$ cat src/rtl/cdc_handshake_tx.sv
// Source side of a four-phase req/ack clock-domain crossing: captures a word,
// holds it stable on TX_DATA and walks REQ/ACK through a synchronized acknowledge.
module cdc_handshake_tx #(
  parameter int unsigned BUS_WIDTH  = 8,
  parameter int unsigned NUM_STAGES = 2
) (
  input  logic                 CLK,
  input  logic                 RST,
  input  logic [BUS_WIDTH-1:0] IN_DATA,
  input  logic                 IN_VALID,
  output logic                 IN_READY,
  output logic [BUS_WIDTH-1:0] TX_DATA,
  output logic                 TX_REQ,
  input  logic                 TX_ACK,
  output logic                 DONE,
  output logic                 BUSY
);

  typedef enum logic [1:0] {
    IDLE = 2'd0,
    REQ  = 2'd1,
    REL  = 2'd2,
    FIN  = 2'd3
  } state_e;

  state_e                state_q, state_d;
  logic [NUM_STAGES-1:0] sync_q;
  logic                  ack_s;
  logic [BUS_WIDTH-1:0]  data_q, data_d;
  logic                  req_q, req_d;
  logic                  done_q, done_d;
  logic                  busy_q, busy_d;

  // Acknowledge synchronizer; only the last stage is ever looked at.
  always_ff @(posedge CLK or negedge RST) begin
    if (!RST) begin
      sync_q <= '0;
    end else begin
      sync_q <= {sync_q[NUM_STAGES-2:0], TX_ACK};
    end
  end

  assign ack_s    = sync_q[NUM_STAGES-1];
  assign IN_READY = (state_q == IDLE) && !ack_s;

  always_ff @(posedge CLK or negedge RST) begin
    if (!RST) begin
      state_q <= IDLE;
      data_q  <= '0;
      req_q   <= 1'b0;
      done_q  <= 1'b0;
      busy_q  <= 1'b0;
    end else begin
      state_q <= state_d;
      data_q  <= data_d;
      req_q   <= req_d;
      done_q  <= done_d;
      busy_q  <= busy_d;
    end
  end

  // Next state; registered outputs are decoded from the next state so they
  // line up with the state they describe.
  always_comb begin
    state_d = state_q;
    data_d  = data_q;
    case (state_q)
      IDLE: begin
        if (IN_VALID && IN_READY) begin
          data_d  = IN_DATA;
          state_d = REQ;
        end
      end
      REQ: begin
        if (ack_s) begin
          state_d = REL;
        end
      end
      REL: begin
        if (!ack_s) begin
          state_d = FIN;
        end
      end
      FIN: begin
        state_d = IDLE;
      end
      default: begin
        state_d = IDLE;
      end
    endcase
    req_d  = (state_d == REQ);
    done_d = (state_d == FIN);
    busy_d = (state_d != IDLE);
  end

  assign TX_DATA = data_q;
  assign TX_REQ  = req_q;
  assign DONE    = done_q;
  assign BUSY    = busy_q;

endmodule

$ cat config.mk
export PLATFORM = asap7
export DESIGN_NAME = cdc_handshake_tx
export DESIGN_NICKNAME = d
export VERILOG_FILES = /design/src/rtl/cdc_handshake_tx.sv
export SDC_FILE = /design/constraint.sdc
export NUM_CORES = 1
export LEC_CHECK = 0
export ABC_AREA = 1
export BUFFER_PORTS_ARGS = -buffer_cell BUFx2_ASAP7_75t_R
export CORE_AREA = 0.5 0.5 5 5.2
export CORNER = WC
export CTS_BUF_LIST = BUFx8_ASAP7_75t_R
export DETAILED_ROUTE_END_ITERATION = 10
export DIE_AREA = 0 0 5.5 5.7
export PLACE_DENSITY = 0.79
export SLEW_MARGIN = 30
export SYNTH_ARGS = -nofsm -noshare
export SYNTH_HDL_FRONTEND = slang
export SYNTH_SLANG_ARGS = --single-unit
$ cat constraint.sdc
# times in ps, capacitances in fF
create_clock -name CLK -period 360 [get_ports CLK]
set_clock_uncertainty 20 [all_clocks]
set_input_delay 72 -clock CLK [delete_from_list [all_inputs] [get_ports CLK]]
set_output_delay 72 -clock CLK [all_outputs]
set_load 0.5 [all_outputs]
==> results of run 1 <==
==> routing by layer <==
metal	part of all wire	wire length (um)	GRT usage
M4	0.076	11	0.0228
M5	0.042	6	0.0379
M2	0.35	50	0.132
M7	0	0	0
M3	0.53	76	0.137
M6	0	0	0
==> per-stage QoR <==
stage / total power, mW / worst slack [ps] / hold WS (ps) / area, sq um / cells
finish: 0.171 / 6.88 / -1.73 / 14.4 / 151
global route: 0.177 / 1.25 / 1.87 / 14.4 / 151
CTS: 0.170 / 0.0865 / 0.0421 / 14.2 / 149
detailed placement: 0.134 / 34.8 / 49.8 / 13.4 / 142
global placement: 0.133 / 40.0 / 48.4 / 13.4 / 142
floorplan: 0.112 / 41.6 / 23.8 / 10.7 / 84
==> layout by cell type, fill, tap and decap left out <==
cell                     Yosys  routed
OAI21x1_ASAP7_75t_R         16      16
OA21x2_ASAP7_75t_R           1       1
NOR2x1_ASAP7_75t_R           1       1
NAND2x1_ASAP7_75t_R          3       3
AND2x4_ASAP7_75t_R           1       1
TIEHIx1_ASAP7_75t_R          1      15
AOI21x1_ASAP7_75t_R          1       1
INVx1_ASAP7_75t_R           25      26
BUFx2_ASAP7_75t_R            0      29
NAND3x1_ASAP7_75t_R          2       2
AND3x1_ASAP7_75t_R           1       1
INVx2_ASAP7_75t_R            2       2
DFFASRHQNx1_ASAP7_75t_R     15      15
NAND2x2_ASAP7_75t_R          1       1
BUFx8_ASAP7_75t_R            0       3
==> synth_stat cells (all sizes together) <==
| library cell | number | area share |
|---|---|---|
| INV | 27 | 0.12 |
| OAI21 | 16 | 0.19 |
| DFFASRHQN | 15 | 0.56 |
| NAND2 | 4 | 0.041 |
| NAND3 | 2 | 0.032 |
| AND2 | 1 | 0.014 |
| AND3 | 1 | 0.0087 |
| AOI21 | 1 | 0.012 |
| NOR2 | 1 | 0.0087 |
| OA21 | 1 | 0.010 |
| TIEHI | 1 | 0.0043 |
==> sequential cells by signal, indices dropped and copies added, names as in the netlist <==
name and flops:
TX_DATA 8, state_q 2, sync_q 2, BUSY 1, DONE 1, TX_REQ 1
==> cell type report <==
cell class / instances / area, sq um / share of cell area
Clock buffer: 3 / 0.525 / 0.0365
Sequential cell: 15 / 5.69 / 0.396
Timing Repair Buffer: 29 / 2.11 / 0.147
Tie cell: 15 / 0.656 / 0.0457
Clock inverter: 1 / 0.0437 / 0.00305
Multi-Input combinational cell: 27 / 3.13 / 0.218
Tap cell: 34 / 0.991 / 0.0690
Inverter: 27 / 1.21 / 0.0843
==> logic make-up (layout without fill, tap and decap cells) <==
group | after synthesis | in the layout | share of synthesized area
simple gates | 9 | 9 | 0.104
buf+inv | 27 | 60 | 0.120
other cells | 1 | 15 | 0.00434
compound gates | 18 | 18 | 0.207
flops | 15 | 15 | 0.564
==> critical path, stage by stage (launching register included) <==
cell and delay [ps]:
DFFASRHQNx1_ASAP7_75t_R 114, NAND3x1_ASAP7_75t_R 37, INVx1_ASAP7_75t_R 19, BUFx2_ASAP7_75t_R 30
==> worst max-delay path by stage <==
stage                               startpoint                     end  slack, ps  cells after the start
final                     state_q[0]$_DFF_PN0_                IN_READY          7                      3
after floorplan           state_q[1]$_DFF_PN0_                IN_READY         42                      2
after detailed placement  state_q[1]$_DFF_PN0_  TX_DATA[0]$_DFFE_PN0P_         35                      4
after global routing      state_q[0]$_DFF_PN0_                IN_READY          1                      3
after global placement    state_q[1]$_DFF_PN0_  TX_DATA[6]$_DFFE_PN0P_         40                      4
after CTS                 state_q[0]$_DFF_PN0_                IN_READY       0.09                      3
==> power by group <==
group          internal [mW]  switching (mW)
logic                 0.0324          0.0382
clock network         0.0225          0.0125
registers             0.0591         0.00596
total                  0.114          0.0566
==> what timing repair did <==
action,CTS,global route
hold endpoints to repair,1,0
hold buffers,1,0
pin swaps,0,0
setup endpoints to repair,1,1
setup buffers,2,2
==> Implementation_results.wiki, run 1 <==
{| class="wikitable"
! Metric !! Value
|-
| Result of the run || complete, but fails checks
|-
| Failing checks || hold timing
|-
| Crit-path max FO || 4
|-
| Number of cells on the worst reg-to-reg path || 4
|-
| Sinks on the clock net || 15
|-
| Starting Density || 0.496
|-
| Share of final-layout standard cells stronger than drive strength 1 || 0.316
|-
| Worst slew margin || 0.558
|-
| Clock latency at the later pin of the worst-skew pair || 61 ps
|-
| Final setup violation count || 0
|-
| Clock Tree Root || BUFx8_ASAP7_75t_R
|-
| FF+latch count, synth || 15
|-
| Starting DRC count in detailed routing || 7
|-
| Post-layout min period || 353 ps
|-
| Fraction of the yosys area taken by sequential cells || 0.564
|-
| First drt pass iteration count || 2
|-
| Boundary pin count || 24
|-
| Total negative slack || 0 ps
|-
| Vias || 699
|-
| Hold violation count in the final report || 14
|-
| Area of the mapped netlist || 10.1 sq um
|-
| Maximum number of pins on one net before global-route repair || 16
|-
| Final weighted congestion in routability-driven placement || 0.477
|-
| Routed length per placed instance || 0.954 um
|-
| R2R Path End || TX_DATA[0]$_DFFE_PN0P_
|-
| CTS buffer count || 3
|-
| Post-route clock period utilization || 0.981
|-
| Path type of the worst min-delay path || input pin to asynchronous set/reset pin
|-
| Die Footprint || 31.4 sq um
|-
| Kind of capture point of the worst setup path || output port
|-
| Antenna Nets Post-Route || 0
|-
| CTS tree || built
|-
| Fillers || 123
|-
| Final hold slack || -1.73 ps
|-
| Number of cells upsized or downsized after cts || 0
|-
| Combined global-route utilization of all metal layers || 0.0669
|-
| Drt via density || 4.63
|-
| Worst endpoint data arrival time || 261 ps
|-
| Max-slew violation count || 0
|-
| N_diodes || 0
|-
| Via count of the first global-routing pass || 699
|-
| DR DRC count || 0
|-
| CTS clock-pin slew for the worst setup and hold paths || 19 ps
|-
| Slew at the pin closest to its max-slew limit || 141 ps
|-
| Upper clock frequency limit || 2830 MHz
|-
| Synth Area per Inst || 0.144 sq um
|-
| Number of instances in the synthesized netlist || 70
|-
| Vertical extent of the die || 5.70 um
|-
| Peak VDD IR || 4720 uV
|-
| Critical path type || register to output port
|-
| Reg-to-Reg Start || state_q[1]$_DFF_PN0_
|-
| Final net count || 130
|-
| Pwr dens || 11900 nW/um^2
|-
| Unrepaired setup endpoints after global routing || no
|-
| Syn-to-layout area delta || 42.5%
|-
| Horiz. Die Dim || 5.50 um
|-
| Util after Layout || 0.707
|-
| Number of input and output port buffers inserted || 23
|-
| Kind of launch point of the worst setup path || register
|-
| Worst-case register-to-register setup slack || 50 ps
|-
| Data required time of the critical path || 268 ps
|-
| Number of levels in the clock H-tree || 1
|-
| Count of distinct cell types in the synthesized netlist || 13
|-
| Total detailed-routing wirelength || 144 um
|-
| Number of placement rows || 17
|-
| First-pass GRT wire length || 258 um
|-
| Syn. warnings || 1
|-
| Final HPWL DP || 115 um
|-
| Core Box Area || 20.3 sq um
|-
| Max-capacitance violation count || 0
|-
| Longest Clk Path Bufs || 2
|-
| Static Leakage || 118 nW
|-
| Leftover overflow at the end of global routing || 0
|}
Note: power is estimated with default switching activity, not from simulation.
==> inputs of run 2 (changes only) <==
Settings changed: PLACE_DENSITY 0.79 to 0.8.
==> run 2 against run 1 <==
The flow still finishes with violations (hold timing). Via count increased by 1.4%. Non-clock buffer count unchanged. Sequential power decreased by 0.9%. Clock-buffer cell count unchanged. Register-to-register slack about the same. Cell count unchanged. Setup slack improved by 8.2 ps. Power increased by 0.34%. Core utilization unchanged. Die area unchanged. Critical path depth unchanged. Combinational power increased by 1%. Largest power group unchanged.
==> Implementation_results.wiki, run 2 (synthesis gave the netlist of run 1 again) <==
{| class="wikitable"
! Metric !! Value
|-
| Kind of launch point of the worst setup path || register
|-
| Antenna Nets Post-Route || 0
|-
| Clock latency at the later pin of the worst-skew pair || 61 ps
|-
| Part of the power in combinational logic || 0.417
|-
| Horiz. Die Dim || 5.50 um
|-
| Most common library cell in the layout ignoring fill and taps || BUFx2_ASAP7_75t_R
|-
| Flip-flop count of the largest register, all copies and words added || 8
|-
| CTS buffer count || 3
|-
| Number of input and output port buffers inserted || 23
|-
| CP Buf/Inv Count || 2
|-
| Kind of capture point of the worst setup path || output port
|-
| Path type of the worst min-delay path || input pin to asynchronous set/reset pin
|-
| Critical path type || register to output port
|-
| Share of final-layout standard cells stronger than drive strength 1 || 0.316
|-
| Max-slew violation count || 0
|-
| Drt via density || 4.70
|-
| Sequential cell fraction of total power || 0.377
|-
| Total detailed-routing wirelength || 154 um
|-
| Final net count || 130
|-
| Starting Density || 0.496
|-
| Worst endpoint data arrival time || 253 ps
|-
| Proportion of total power due to net switching || 0.334
|-
| Starting DRC count in detailed routing || 14
|-
| Syn-to-layout area delta || 42.5%
|-
| Leftover overflow at the end of global routing || 0
|-
| Post-route design area || 14.4 sq um
|-
| Crit-path max FO || 3
|-
| Placed cell count || 143
|-
| Maximum number of pins on one net before global-route repair || 16
|-
| Via count of the first global-routing pass || 735
|-
| DP Area || 13.5 sq um
|-
| DR DRC count || 0
|-
| Number of placement rows || 17
|-
| Core Box Area || 20.3 sq um
|-
| Longest Clk Path Bufs || 2
|-
| First-pass GRT wire length || 277 um
|-
| Die Footprint || 31.4 sq um
|-
| Routed length per placed instance || 1.02 um
|-
| Clock Tree Root || BUFx8_ASAP7_75t_R
|-
| CTS clock-pin slew for the worst setup and hold paths || 19 ps
|-
| Total negative slack || 0 ps
|-
| Clk pwr share || 0.206
|-
| Vertical extent of the die || 5.70 um
|-
| Logic depth of the worst path, buffers included || 3
|-
| Combined global-route utilization of all metal layers || 0.0720
|-
| Pwr dens || 11900 nW/um^2
|-
| Largest incremental delay on the critical path || 98 ps
|-
| Data required time of the critical path || 268 ps
|-
| Final HPWL DP || 124 um
|-
| Fillers || 112
|-
| Max-capacitance violation count || 0
|-
| Hold violation count in the final report || 14
|-
| Result of the run || complete, but fails checks
|-
| Post-route clock period utilization || 0.958
|-
| Crit path max-delay family || flip-flops
|-
| Static Leakage || 118 nW
|-
| Peak VDD IR || 5290 uV
|-
| Final weighted congestion in routability-driven placement || 0.481
|-
| Unrepaired setup endpoints after global routing || no
|-
| Slew at the pin closest to its max-slew limit || 136 ps
|-
| Post-route insts no fill || 151
|-
| Post-layout min period || 345 ps
|-
| Worst slew margin || 0.574
|-
| N_diodes || 0
|-
| Internal power of the cells || 0.114 mW
|-
| Standard cell with the maximum stage delay on the critical path || DFFASRHQNx1_ASAP7_75t_R
|-
| Number of cells on the worst reg-to-reg path || 4
|-
| Final hold slack || -1.24 ps
|-
| First drt pass iteration count || 2
|-
| Reported net switching power || 0.0572 mW
|-
| Number of levels in the clock H-tree || 1
|-
| Critical path, cell by cell || NAND3x1 > INVx1 > BUFx2
|-
| Final setup violation count || 0
|-
| Boundary pin count || 24
|-
| Failing checks || hold timing
|-
| Sinks on the clock net || 15
|-
| Upper clock frequency limit || 2900 MHz
|-
| CTS tree || built
|-
| Number of cells upsized or downsized after cts || 0
|-
| Vias || 709
|-
| Most frequent cells in the layout || BUFx2_ASAP7_75t_R, INVx1_ASAP7_75t_R, OAI21x1_ASAP7_75t_R
|}
## run 2: cell counts in the layout (fill, tap and decap cells not counted)
Identical to the previous run, type by type.
## run 2: cell type report
type | instances | area [sq um] | share of cell area
Clock buffer | 3 | 0.525 | 0.0365
Timing Repair Buffer | 29 | 2.11 | 0.147
Tap cell | 34 | 0.991 | 0.0690
Sequential cell | 15 | 5.69 | 0.396
Clock inverter | 1 | 0.0437 | 0.00305
Inverter | 27 | 1.21 | 0.0843
Multi-Input combinational cell | 27 | 3.13 | 0.218
Tie cell | 15 | 0.656 | 0.0457
## run 2: power groups by stage
stage	sequential, mW	combinational, mW	clock (mW)
after floorplan	0.0667	0.0451	0
after global placement	0.0671	0.0662	0
after detailed placement	0.0676	0.0674	0
after CTS	0.0646	0.0722	0.0355
after global routing	0.0652	0.0762	0.0371
final	0.0645	0.0715	0.0353
## run 2: metal layers
layer	wire [um]	up-vias	GRT usage	part of all wire
M7	0	-	0	0
M6	0	0	0	0
M5	6	0	0.0311	0.039
M4	12	16	0.0214	0.078
M3	85	44	0.151	0.55
M2	50	368	0.151	0.32
M1	-	281	-	-
## run 2: what timing repair did
action | in CTS | in global routing
setup endpoints to repair | 1 | 0
hold endpoints to repair | 1 | 0
setup buffers | 3 | 0
hold buffers | 1 | 0
## run 2: path summary, 6_finish.rpt
kind                                           start                endpoint  slack, ps
worst max-delay path            state_q[1]$_DFF_PN0_                IN_READY         15
worst min-delay path                             RST     sync_q[1]$_DFF_PN0_         -1
worst max register to register  state_q[0]$_DFF_PN0_  TX_DATA[4]$_DFFE_PN0P_         48
worst min register to register   sync_q[0]$_DFF_PN0_     sync_q[1]$_DFF_PN0_         50
max in group asynchronous                        RST  TX_DATA[0]$_DFFE_PN0P_        297
min in group CLK                          IN_DATA[5]  TX_DATA[5]$_DFFE_PN0P_         16
## run 2: per-stage QoR
step	util	worst slack [ps]	hold slack (ps)	total power [mW]
detailed placement	0.664	48.6	49.9	0.135
floorplan	-	41.6	23.8	0.112
global route	0.707	5.68	0.487	0.179
global placement	0.664	50.5	48.9	0.133
finish	0.707	15.1	-1.24	0.171
CTS	0.707	16.7	0.171	0.172
